$ cat src/rtl/ldq_branch_filter_pkg.sv
// Shared load-queue epoch definitions.
// BRANCH_ID_WIDTH : width of the epoch (branch id) carried in the memory sideband.
// BRANCH_ID_LSB/MSB : sideband bit positions of the epoch field. Request stamping
//                     and ack extraction both use these positions.
package toy_pack;

  localparam int unsigned BRANCH_ID_LSB   = 7;
  localparam int unsigned BRANCH_ID_MSB   = 9;
  localparam int unsigned BRANCH_ID_WIDTH = BRANCH_ID_MSB - BRANCH_ID_LSB + 1;

endpackage : toy_pack

$ cat src/rtl/ldq_branch_filter.sv
// Epoch tracker and stale-response filter for the LSU load queue.
// The epoch advances on every cancel edge. The live (next) epoch is handed to
// request stamping, and memory acks whose epoch differs from it are dropped.
//
// Ports:
//   clk                : clock, rising edge
//   rst_n              : asynchronous reset, active-high (historical name)
//   mem_ack_vld        : raw memory ack valid
//   mem_ack_branch_id  : epoch returned in the ack sideband
//   cancel_edge_en     : one-cycle pulse at the start of a flush/cancel
//   req_branch_id_nxt  : epoch to stamp into requests issued this cycle
//   branch_ack_vld     : ack valid forwarded to the load queue
//   stale_ack_vld      : pulses when an ack is dropped as stale
module ldq_branch_filter
  import toy_pack::*;
#(
  parameter int unsigned ID_WIDTH = BRANCH_ID_WIDTH
) (
  input  logic                clk,
  input  logic                rst_n,
  input  logic                mem_ack_vld,
  input  logic [ID_WIDTH-1:0] mem_ack_branch_id,
  input  logic                cancel_edge_en,
  output logic [ID_WIDTH-1:0] req_branch_id_nxt,
  output logic                branch_ack_vld,
  output logic                stale_ack_vld
);

  logic [ID_WIDTH-1:0] branch_id;
  logic [ID_WIDTH-1:0] epoch_live;
  logic                id_match;

  // The live epoch already includes a cancel in this cycle, so post-flush
  // requests and acks are judged against the new epoch. Wraps modulo 2^ID_WIDTH.
  always_comb begin
    epoch_live = branch_id;
    if (cancel_edge_en) begin
      epoch_live = branch_id + ID_WIDTH'(1);
    end
  end

  // Epoch register
  always_ff @(posedge clk or posedge rst_n) begin
    if (rst_n) begin
      branch_id <= '0;
    end else begin
      branch_id <= epoch_live;
    end
  end

  // Zero-latency filter. While reset is asserted, outputs are forced quiet even
  // if a cancel or ack arrives. Only valid is masked; the bus still consumes the ack.
  always_comb begin
    id_match          = (mem_ack_branch_id == epoch_live);
    req_branch_id_nxt = epoch_live;
    branch_ack_vld    = mem_ack_vld & id_match;
    stale_ack_vld     = mem_ack_vld & ~id_match;
    if (rst_n) begin
      req_branch_id_nxt = '0;
      branch_ack_vld    = 1'b0;
      stale_ack_vld     = 1'b0;
    end
  end

endmodule : ldq_branch_filter

$ cat config.mk
export PLATFORM = ihp-sg13g2
export DESIGN_NAME = ldq_branch_filter
export DESIGN_NICKNAME = d
export VERILOG_FILES = /design/src/rtl/ldq_branch_filter_pkg.sv /design/src/rtl/ldq_branch_filter.sv
export SDC_FILE = /design/constraint.sdc
export NUM_CORES = 1
export LEC_CHECK = 0
export ABC_AREA = 1
export ABC_CLOCK_PERIOD_IN_PS = 800
export BUFFER_PORTS_ARGS = -buffer_cell sg13g2_buf_2
export CAP_MARGIN = 20
export CORE_AREA = 18 18 81 84
export CTS_CLUSTER_DIAMETER = 50
export CTS_CLUSTER_SIZE = 4
export DETAILED_ROUTE_END_ITERATION = 10
export DIE_AREA = 0 0 99 102
export PLACE_DENSITY = 0.3
export SLEW_MARGIN = 5
export SYNTH_ARGS = -nofsm -noshare
export SYNTH_HDL_FRONTEND = slang
export SYNTH_SLANG_ARGS = --single-unit
$ cat constraint.sdc
create_clock -name clk -period 0.8 [get_ports clk]
set_input_delay 0.16 -clock clk [delete_from_list [all_inputs] [get_ports clk]]
set_output_delay 0.16 -clock clk [all_outputs]
set_load 0.005 [all_outputs]
* Yosys cells after proc, flatten, opt, wreduce, memory -nomap -nowiden
Index checks and enable logic that the tools add are counted.
Word-level totals: flip-flop bits (word level) 3, input port bits 7, output and inout bits 5, word-level logic and storage cells 10
Cells by class: $add $sub $neg 1, eq/ne operators 1, mux-type cells 4, bitwise operators 3
Operators with widths (count):
- $mux 3 | 2
- $add 3x1->3 const B | 1
- $eq 3x3->1 | 1
- $and 1x1->1 | 2
- $mux 1 | 2
- $not 1->1 | 1

* Longest topological paths before layout
Gate-level depths: netlist of the first run.
word-level depth 6, gate-level depth with buffers 8, depth with buffers taken out 8

* Least setup slack after synthesis of the first run
No wires, ideal clock.
kind flip-flop to output port, start point reg branch_id[0], end point out branch_ack_vld, data arrival time 0.624 ns, data required time 0.640 ns, path slack 0.016 ns, stages on the path, launching flop included 7, path buffers 0, cell sequence dfrbpq_1 -> nand3_1 -> nand2_2 -> nand3_1 -> nand2_2 -> nand2_2 -> nor2_2
On the way: cells in the longest elaborated chain, start to end 5
Ends and longest elaborated chain:
- start, declared | line ldq_branch_filter.sv:29 | logic [ID_WIDTH-1:0] branch_id;
- start signal, assigned | line ldq_branch_filter.sv:47 | branch_id <= epoch_live;
- $add 3x1->3 | line ldq_branch_filter.sv:38 | epoch_live = branch_id + ID_WIDTH'(1);
- $mux 3 * | line ldq_branch_filter.sv:37 | if (cancel_edge_en) begin
- $eq 3x3->1 * | line ldq_branch_filter.sv:54 | id_match = (mem_ack_branch_id == epoch_live);
- $and 1x1->1 * | line ldq_branch_filter.sv:56 | branch_ack_vld = mem_ack_vld & id_match;
- $mux 1 * | line ldq_branch_filter.sv:58 | if (rst_n) begin
- end, declared | line ldq_branch_filter.sv:25 | output logic branch_ack_vld,
Mark *: on every way between the ends. The rest lies on a longest branch, timed or not.

* Worst setup path in the final report of the first run
Same ends and word-level chain as after synthesis.

==> impl_results.md, run 1 <==
- CTS Buf Count: 3
- Largest regs: branch_id x3
- Max H-tree Level: 1
- Fin area: about 630 um^2
- Hold-fix buffers, CTS: 0
- P per Cell Area: 1430 mW/mm^2
- Final period utilization: 129%
- Wire length on Metal3: roughly 390 um
- Die width: around 99 um
- RSZ-0062 raised after global routing: true
- Synthesized instance count: 33
- Initial Util: 10.6%
- Clk pin slew, worst setup/hold paths: ~0.03 ns
- Commonest non-fill, non-tap cells in the layout: buf_2 (14), nand2_2 (9), inv_1 (7), buf_1 (7)
- Status: finished, violations left
- I/O Pins: 12
- Largest net degree at the start of global routing: 5
- Syn nets: 40
- Synthesis-to-layout area growth: 49.1%
- Final setup viols: 5
- Max Root-Sink Buffers: 2
- Cell Area, Synth: ~420 um^2
- Failing checks: setup timing
- Post-Route WL: slightly above 1000 um
- Crit path launch type: flip-flop
- Synthesized area per cell: about 13 um^2
- Post-layout util: 15.8%
- Vias: roughly 230
- Antenna violations before repair: 0
- WL Metal4: 0 um
- CP Max Fanout: 3
- Kind of critical path: reg2out
- Critical path launch point: branch_id[0]
- Worst setup EP type: primary output
- Routed len/inst: approximately 18 um
- Clk sink count: 3
- DRT Metal2 WL: between 600 and 700 um
- Slew margin rel.: 95.4%
- Worst-Skew Late Latency: around 0.14 ns
- HP Class: in2reg
- Power, Total: 0.905 mW
- Max-slew violation total from the final report: 0
- Synth unique cells: 10
- Largest family of logic cells by synthesized area: simple AND/OR/NAND/NOR gates
- Dpl cell area: approximately 560 um^2
- Slew @ Worst Pin: 0.114 ns
- Tap Count: 0
- DR vias/cell: about 4.2
- Layout Nets: 64
- Post-synthesis sequential area ratio: roughly a third
- Gp weighted congestion: about 0.46
- Worst EP arrival: around 0.87 ns
- Final Critical Period: around 1.0 ns
- HP Start: cancel_edge_en
- Die area: ~0.010 mm^2
- Setup WS pre-CTS: -0.175 ns
- VDD IR max: a little over 7 mV
- Compound-Gate Fraction of Synth Area: under 10%
- Number of flip-flops in the largest register: 3
- Max-Cap Viols: 0
- Vias in the first global route: about 250
- Initial DRC count: 11
- Placeable Area: around 0.0040 mm^2
- Mux share of post-synthesis cell area: 0%
- Max-fanout violation count: 0
- Most common cell after layout, fill and taps aside: buf_2
- Pre-antenna DRT Iters: 2
- Highest Clock Rate: about 970 MHz
- # DRC: 0
- Xor/xnor share of the synthesized area: ~7%
- Final worst setup slack: -0.232 ns
- Rows: 17
- Filler cells: between 300 and 400
- FF-to-FF Start: branch_id[0]
- Final Hold Fails: 0
- Largest Register: branch_id
- Worst Skew: approximately 0.0046 ns
- Global-route wire length before repair: 1600 um
- Simple-gate share of the synthesized area: between 40 and 50%
- Register bit count reported by yosys: 3
- Post-route ant nets: 0
- Share of cells above drive strength 1: between 50% and 60%
- YS warnings: 1
- CTS Root Cell: buf_2
- GRT overflow: 0
- Detailed placement HPWL: about 860 um
- Die Y: 102 um
- Tot GR Track Use: under 10%
- CP required: ~0.64 ns
- # port buffers: 11
- P_leak: around 210 nW
- CTS tree: done
- Number of diodes: 0
-- cells in the mapped netlist (all sizes together) --
cell type	n	area, um^2
nand3	3	27.2
nand2b	1	14.5
dfrbpq	3	147
xnor2	2	29.0
nand2	11	109
a21oi	2	18.1
nor2	5	47.2
inv	6	32.7
-- report_power, final --
part,internal (mW),switching (mW)
sequential,0.310,0.0287
clock,0.0768,0.0501
combinational,0.213,0.226
-- what timing repair did --
action,4_1_cts,5_1_grt
gates resized for setup,1,2
setup buffers,2,2
gates cloned,0,0
setup endpoints to repair,5,5
pin swaps,4,6
-- stage by stage --
step	setup TNS [ns]	cells	hold slack (ns)
after global placement	-0.440	49	0.324
after detailed placement	-0.433	49	0.317
final	-0.694	56	0.369
after CTS	-0.909	54	0.300
after floorplan	0	33	0.305
after global routing	-1.14	56	0.398
-- worst paths after layout --
kind | depth (start not counted) | to | slack (ns)
min in group asynchronous | 3 | branch_id[2] | 0.38
setup reg to reg | 4 | branch_id[0] | 0.16
hold / removal | 6 | branch_id[2] | 0.37
max in group asynchronous | 3 | branch_id[0] | 0.39
hold reg to reg | 3 | branch_id[2] | 0.37
setup / recovery | 8 | branch_ack_vld | -0.23
-- kinds of logic after synthesis --
| logic type | Yosys count |
|---|---|
| AO/OA/AOI/OAI | 2 |
| XOR/XNOR | 2 |
| buffers and inverters | 6 |
| flip-flops | 3 |
| AND/OR/NAND/NOR | 20 |
-- routing by layer --
metal   GRT usage [%]  up-vias  part of all wire [%]
Metal2           4.37       88                    62
Metal3           2.38        0                    38
Metal5              0        -                     0
Metal1              -      146                     -
Metal4              0        0                     0
-- cell type report --
type | count | area (um^2) | area share [%]
clock buffers | 3 | 27.2 | 4.30
clock inverters | 1 | 5.44 | 0.860
inverters | 6 | 32.7 | 5.16
multi-input cells | 24 | 254 | 40.1
flip-flops and latches | 3 | 149 | 23.5
repair buffers | 19 | 165 | 26.1
-- critical path: stages, from the launching register on --
cell,delay [ns]
dfrbpq_2,0.20
nand3_1,0.07
buf_4,0.09
nand3_1,0.05
nand2_2,0.06
nor2_2,0.08
nand2_2,0.06
nor2_2,0.05
buf_2,0.08
Power figures use the tool's default switching activity.
==> run 2, diff against run 1 <==
--- a/config.mk
+++ b/config.mk
@@ -10,6 +10,7 @@
 export BUFFER_PORTS_ARGS = -buffer_cell sg13g2_buf_2
 export CAP_MARGIN = 20
 export CORE_AREA = 18 18 81 84
+export CTS_BUF_LIST = sg13g2_buf_4
 export CTS_CLUSTER_DIAMETER = 50
 export CTS_CLUSTER_SIZE = 4
 export DETAILED_ROUTE_END_ITERATION = 10
==> impl_results.md, run 2 (synthesized netlist as in run 1, its figures left out) <==
- Global routing usage on Metal2: under 10%
- GRT overflow: 0
- Power, Total: a little under 1 mW
- Final setup viols: 5
- Kind of critical path: reg2out
- NetSw: a little over 0.3 mW
- Area taken by multi-input logic gates: ~250 um^2
- Gp weighted congestion: 0.455
- CP required: about 0.64 ns
- Metal4 Usage GRT: 0%
- Tot GR Track Use: roughly 1.7%
- HP Start: cancel_edge_en
- Rows: 17
- Pre-antenna DRT Iters: 2
- Vias in the first global route: approximately 250
- Crit path launch type: flip-flop
- Most common cell after layout, fill and taps aside: buf_2
- Worst Skew: 0.00237 ns
- RSZ-0062 raised after global routing: true
- Antenna violations before repair: 0
- Hold path cells: 6
- CTS Root Cell: buf_4
- Slew margin rel.: between 90% and 100%
- P_leak: between 200 and 250 nW
- Final Critical Period: between 1 and 1.5 ns
- Largest net degree at the start of global routing: 5
- CTS tree: done
- Slew @ Worst Pin: 0.114 ns
- Highest Clock Rate: about 950 MHz
- Power Internal: between 0.6 and 0.7 mW
- FF-to-FF Start: branch_id[0]
- Max H-tree Level: 1
- GR Metal3 Demand/Resource: under 10%
- # DRC: 0
- Worst R2R End: branch_id[0]
- Reg2reg path depth: 4
- Clk sink count: 3
- Clk network pwr share: about 20%
- HP Class: in2reg
- # port buffers: 11
- Detailed placement HPWL: around 860 um
- Power share of the sequential group: a little over a third
- Routed len/inst: 18.4 um
- Max-fanout violation count: 0
- Share of cells above drive strength 1: 53.6%
- Initial DRC count: 19
- FF-to-FF setup slack: between 0.15 and 0.2 ns
- Combinational share of power: 45.2%
- Layout Nets: 64
- Final Hold Fails: 0
- Reg area: 149 um^2
- Hold-fix buffers, CTS: 0
- Largest Register: branch_id
- Max-Cap Viols: 0
- Busiest grt layer: Metal2
- Post-Route WL: approximately 1000 um
- Vias: 235
- Tap Count: 0
- Synthesis-to-layout area growth: 53.0%
- Number of diodes: 0
- Max Root-Sink Buffers: 2
- I/O Pins: 12
- Failing checks: setup timing
- Die width: between 90 and 100 um
- Final worst setup slack: -0.252 ns
- P per Cell Area: approximately 1500 mW/mm^2
- Final period utilization: 131%
- Final Non-Filler Cells: 56
- VDD IR max: roughly 15 mV
- CTS Buf Count: 3
- DR vias/cell: 4.20
- CP Max Fanout: 3
- Post-route ant nets: 0
- Max-slew violation total from the final report: 0
- Switching part of the total: 31.9%
- Die area: 0.0101 mm^2
- Initial Util: a little over a tenth
- Status: finished, violations left
- Inst Count DP: between 40 and 50
- Clk pin slew, worst setup/hold paths: ~0.03 ns
- Commonest non-fill, non-tap cells in the layout: buf_2 (11), nand2_2 (9), inv_1 (7), buf_1 (7), buf_4 (4)
- Global-route wire length before repair: about 1600 um
- Min-Delay Endpoint: branch_id[2]
- Placeable Area: roughly 0.004 mm^2
- Worst EP arrival: around 0.9 ns
- Filler cells: between 300 and 400
- Worst setup EP type: primary output
- Largest regs: branch_id x3
- Worst-Skew Late Latency: around 0.15 ns
- Number of flip-flops in the largest register: 3
- Die Y: approximately 100 um
run 2: cell type report:
type,instances,area share (%)
clock buffer,3,6.70
multi-input combinational,24,39.1
sequential,3,22.9
inverter,6,5.03
timing repair buffer,19,25.4
clock inverter,1,0.838
run 2: power by group through the flow:
stage | combinational [mW] | clock, mW | sequential [mW]
final | 0.440 | 0.194 | 0.339
after global placement | 0.399 | 0 | 0.338
after CTS | 0.412 | 0.198 | 0.341
after floorplan | 0.255 | 0 | 0.332
after global routing | 0.501 | 0.209 | 0.348
after detailed placement | 0.397 | 0 | 0.336
run 2: repair_timing:
action                     4_1_cts  5_1_grt
pin swaps                        4        6
setup endpoints to repair        5        5
setup buffers                    2        2
gates resized for setup          1        2
run 2: per-stage QoR:
step	util, %	cell area [um^2]	hold WS [ns]	TNS [ns]	setup slack (ns)
after floorplan	-	425	0.305	0	0.0157
after global placement	14.0	561	0.324	-0.440	-0.165
after detailed placement	14.0	561	0.317	-0.433	-0.175
after CTS	15.4	619	0.287	-0.993	-0.297
after global routing	16.2	650	0.385	-1.22	-0.354
final	16.2	650	0.355	-0.787	-0.252
run 2: how the worst max path moves through the flow:
stage,endpoint,startpoint,depth (start not counted),slack (ns)
floorplan,branch_ack_vld,branch_id[0],6,0.02
global placement,branch_ack_vld,cancel_edge_en,8,-0.16
detailed placement,branch_ack_vld,cancel_edge_en,8,-0.17
CTS,branch_ack_vld,branch_id[0],7,-0.30
global route,branch_ack_vld,branch_id[0],8,-0.35
finish,branch_ack_vld,branch_id[0],8,-0.25
run 2: routing by layer:
metal	wire length (um)	up-vias
Metal1	-	146
Metal2	643	89
Metal3	390	0
Metal4	0	0
Metal5	0	-
run 2: worst max-delay path, cell delays in order (launching register included):
cell      delay [ns]
dfrbpq_2        0.20
nand3_1         0.07
buf_4           0.10
nand3_1         0.05
nand2_2         0.06
nor2_2          0.08
nand2_2         0.06
nor2_2          0.05
buf_2           0.08
==> run 3, diff against run 2 <==
--- a/config.mk
+++ b/config.mk
@@ -16,7 +16,9 @@
 export DETAILED_ROUTE_END_ITERATION = 10
 export DIE_AREA = 0 0 99 102
 export PLACE_DENSITY = 0.3
+export RECOVER_POWER = 25
 export SLEW_MARGIN = 5
 export SYNTH_ARGS = -nofsm -noshare
 export SYNTH_HDL_FRONTEND = slang
 export SYNTH_SLANG_ARGS = --single-unit
+export TNS_END_PERCENT = 1
==> impl_results.md, run 3 (synthesized netlist as in run 1, its figures left out) <==
- # DRC: 0
- CTS Root Cell: buf_4
- Largest regs: branch_id x3
- Hold-fix buffers, CTS: 0
- Worst EP arrival: 0.92 ns
- I/O Pins: 12
- Kind of critical path: reg2out
- Vias in the first global route: roughly 250
- Synthesis-to-layout area growth: 44.0%
- Max-Cap Viols: 0
- Max Root-Sink Buffers: 2
- Largest Register: branch_id
- Final period utilization: 135%
- Clk sink count: 3
- Rows: 17
- P_leak: around 210 nW
- Die width: a little under 100 um
- Number of diodes: 0
- Die Y: approximately 100 um
- Die area: about 0.010 mm^2
- Max-fanout violation count: 0
- Crit path launch type: flip-flop
- CP Max Fanout: 3
- Max H-tree Level: 1
- Pre-antenna DRT Iters: 3
- Power, Total: slightly above 0.9 mW
- Most common cell after layout, fill and taps aside: buf_2
- Final setup viols: 5
- Worst setup EP type: primary output
- Detailed placement HPWL: roughly 860 um
- Slew @ Worst Pin: between 0.15 and 0.2 ns
- Post-route ant nets: 0
- Setup TNS: -0.901 ns
- Clk pin slew, worst setup/hold paths: ~0.030 ns
- Status: finished, violations left
- CP required: between 0.6 and 0.7 ns
- CTS tree: done
- Routed len/inst: between 15 and 20 um
- # port buffers: 11
- Final Critical Period: between 1 and 1.5 ns
- Share of cells above drive strength 1: 50.9%
- Initial Util: 10.6%
- HP Class: in2reg
- Slew margin rel.: a little over nine tenths
- RSZ-0062 raised after global routing: true
- WHS: roughly 0.28 ns
- Gp weighted congestion: 0.455
- Worst Skew: between 0.002 and 0.0025 ns
- Failing checks: setup timing
- P per Cell Area: approximately 1500 mW/mm^2
- Commonest non-fill, non-tap cells in the layout: buf_2 (11), nand2_2 (8), inv_1 (7), buf_1 (5)
- Layout Nets: 61
- Initial DRC count: 22
- Post-layout util: between 10% and 20%
- Highest Clock Rate: slightly above 900 MHz
- Vias: about 230
- Final worst setup slack: -0.276 ns
- Antenna violations before repair: 0
- DR vias/cell: roughly 4.3
- Post-Route WL: a little over 1000 um
- Number of flip-flops in the largest register: 3
- Tot GR Track Use: approximately 1.7%
- Fin area: just over 600 um^2
- Tap Count: 0
- Global-route wire length before repair: about 1600 um
- Worst-Skew Late Latency: around 0.15 ns
- Dpl cell area: ~560 um^2
- GRT overflow: 0
- VDD IR max: between 10 and 15 mV
- Placeable Area: 0.00401 mm^2
- CTS Buf Count: 3
- Max-slew violation total from the final report: 0
- Final Hold Fails: 0
- Largest net degree at the start of global routing: 5
[run 3: cell count changes in the layout (fill, tap and decap cells not counted), sizes merged]
cell,previous run,this run
buf,22,19
[run 3: path summary, 6_finish.rpt]
path	start	to	slack [ns]	cells past startpoint
min in group asynchronous	rst_n	branch_id[2]	0.36	3
max in group asynchronous	rst_n	branch_id[0]	0.41	3
setup reg to reg	branch_id[0]	branch_id[1]	0.12	4
hold / removal	cancel_edge_en	branch_id[2]	0.28	5
hold reg to reg	branch_id[2]	branch_id[2]	0.32	2
setup / recovery	branch_id[0]	stale_ack_vld	-0.28	7
[run 3: routing by layer]
metal | global-route usage (%) | vias to the layer above | wire (um)
Metal1 | - | 140 | -
Metal2 | 4.61 | 87 | 629
Metal3 | 2.53 | 0 | 386
Metal4 | 0 | 0 | 0
Metal5 | 0 | - | 0
[run 3: stage by stage]
| step | setup slack, ns | instances |
|---|---|---|
| after global placement | -0.165 | 49 |
| after global routing | -0.372 | 53 |
| after floorplan | 0.0157 | 33 |
| final | -0.276 | 53 |
| after CTS | -0.297 | 53 |
| after detailed placement | -0.175 | 49 |
[run 3: final cells by class]
type	instances	area (um^2)
fill	310	3400
clock inverter	1	5.44
clock buffer	3	43.5
sequential	3	149
inverter	6	32.7
timing repair buffer	16	136
multi-input combinational	24	245
[run 3: worst max-delay path, stage by stage (launching register included)]
cell and delay [ns]:
dfrbpq_2 0.20, nand3_1 0.15, nand2_2 0.09, nand2_2 0.06, nand2_2 0.04, nand2_2 0.06, a21oi_1 0.08, buf_2 0.09
[run 3: power by group]
group	internal (mW)	switching [mW]	total (mW)
combinational	0.180	0.208	0.387
sequential	0.310	0.0294	0.340
clock	0.140	0.0535	0.193
[run 3: what timing repair did]
item | CTS | global route
pin swaps | 4 | 4
gates resized for setup | 1 | 0
setup buffers | 0 | 0
endpoints found under the setup margin | 5 | 5
endpoints found under the hold margin | 0 | 0
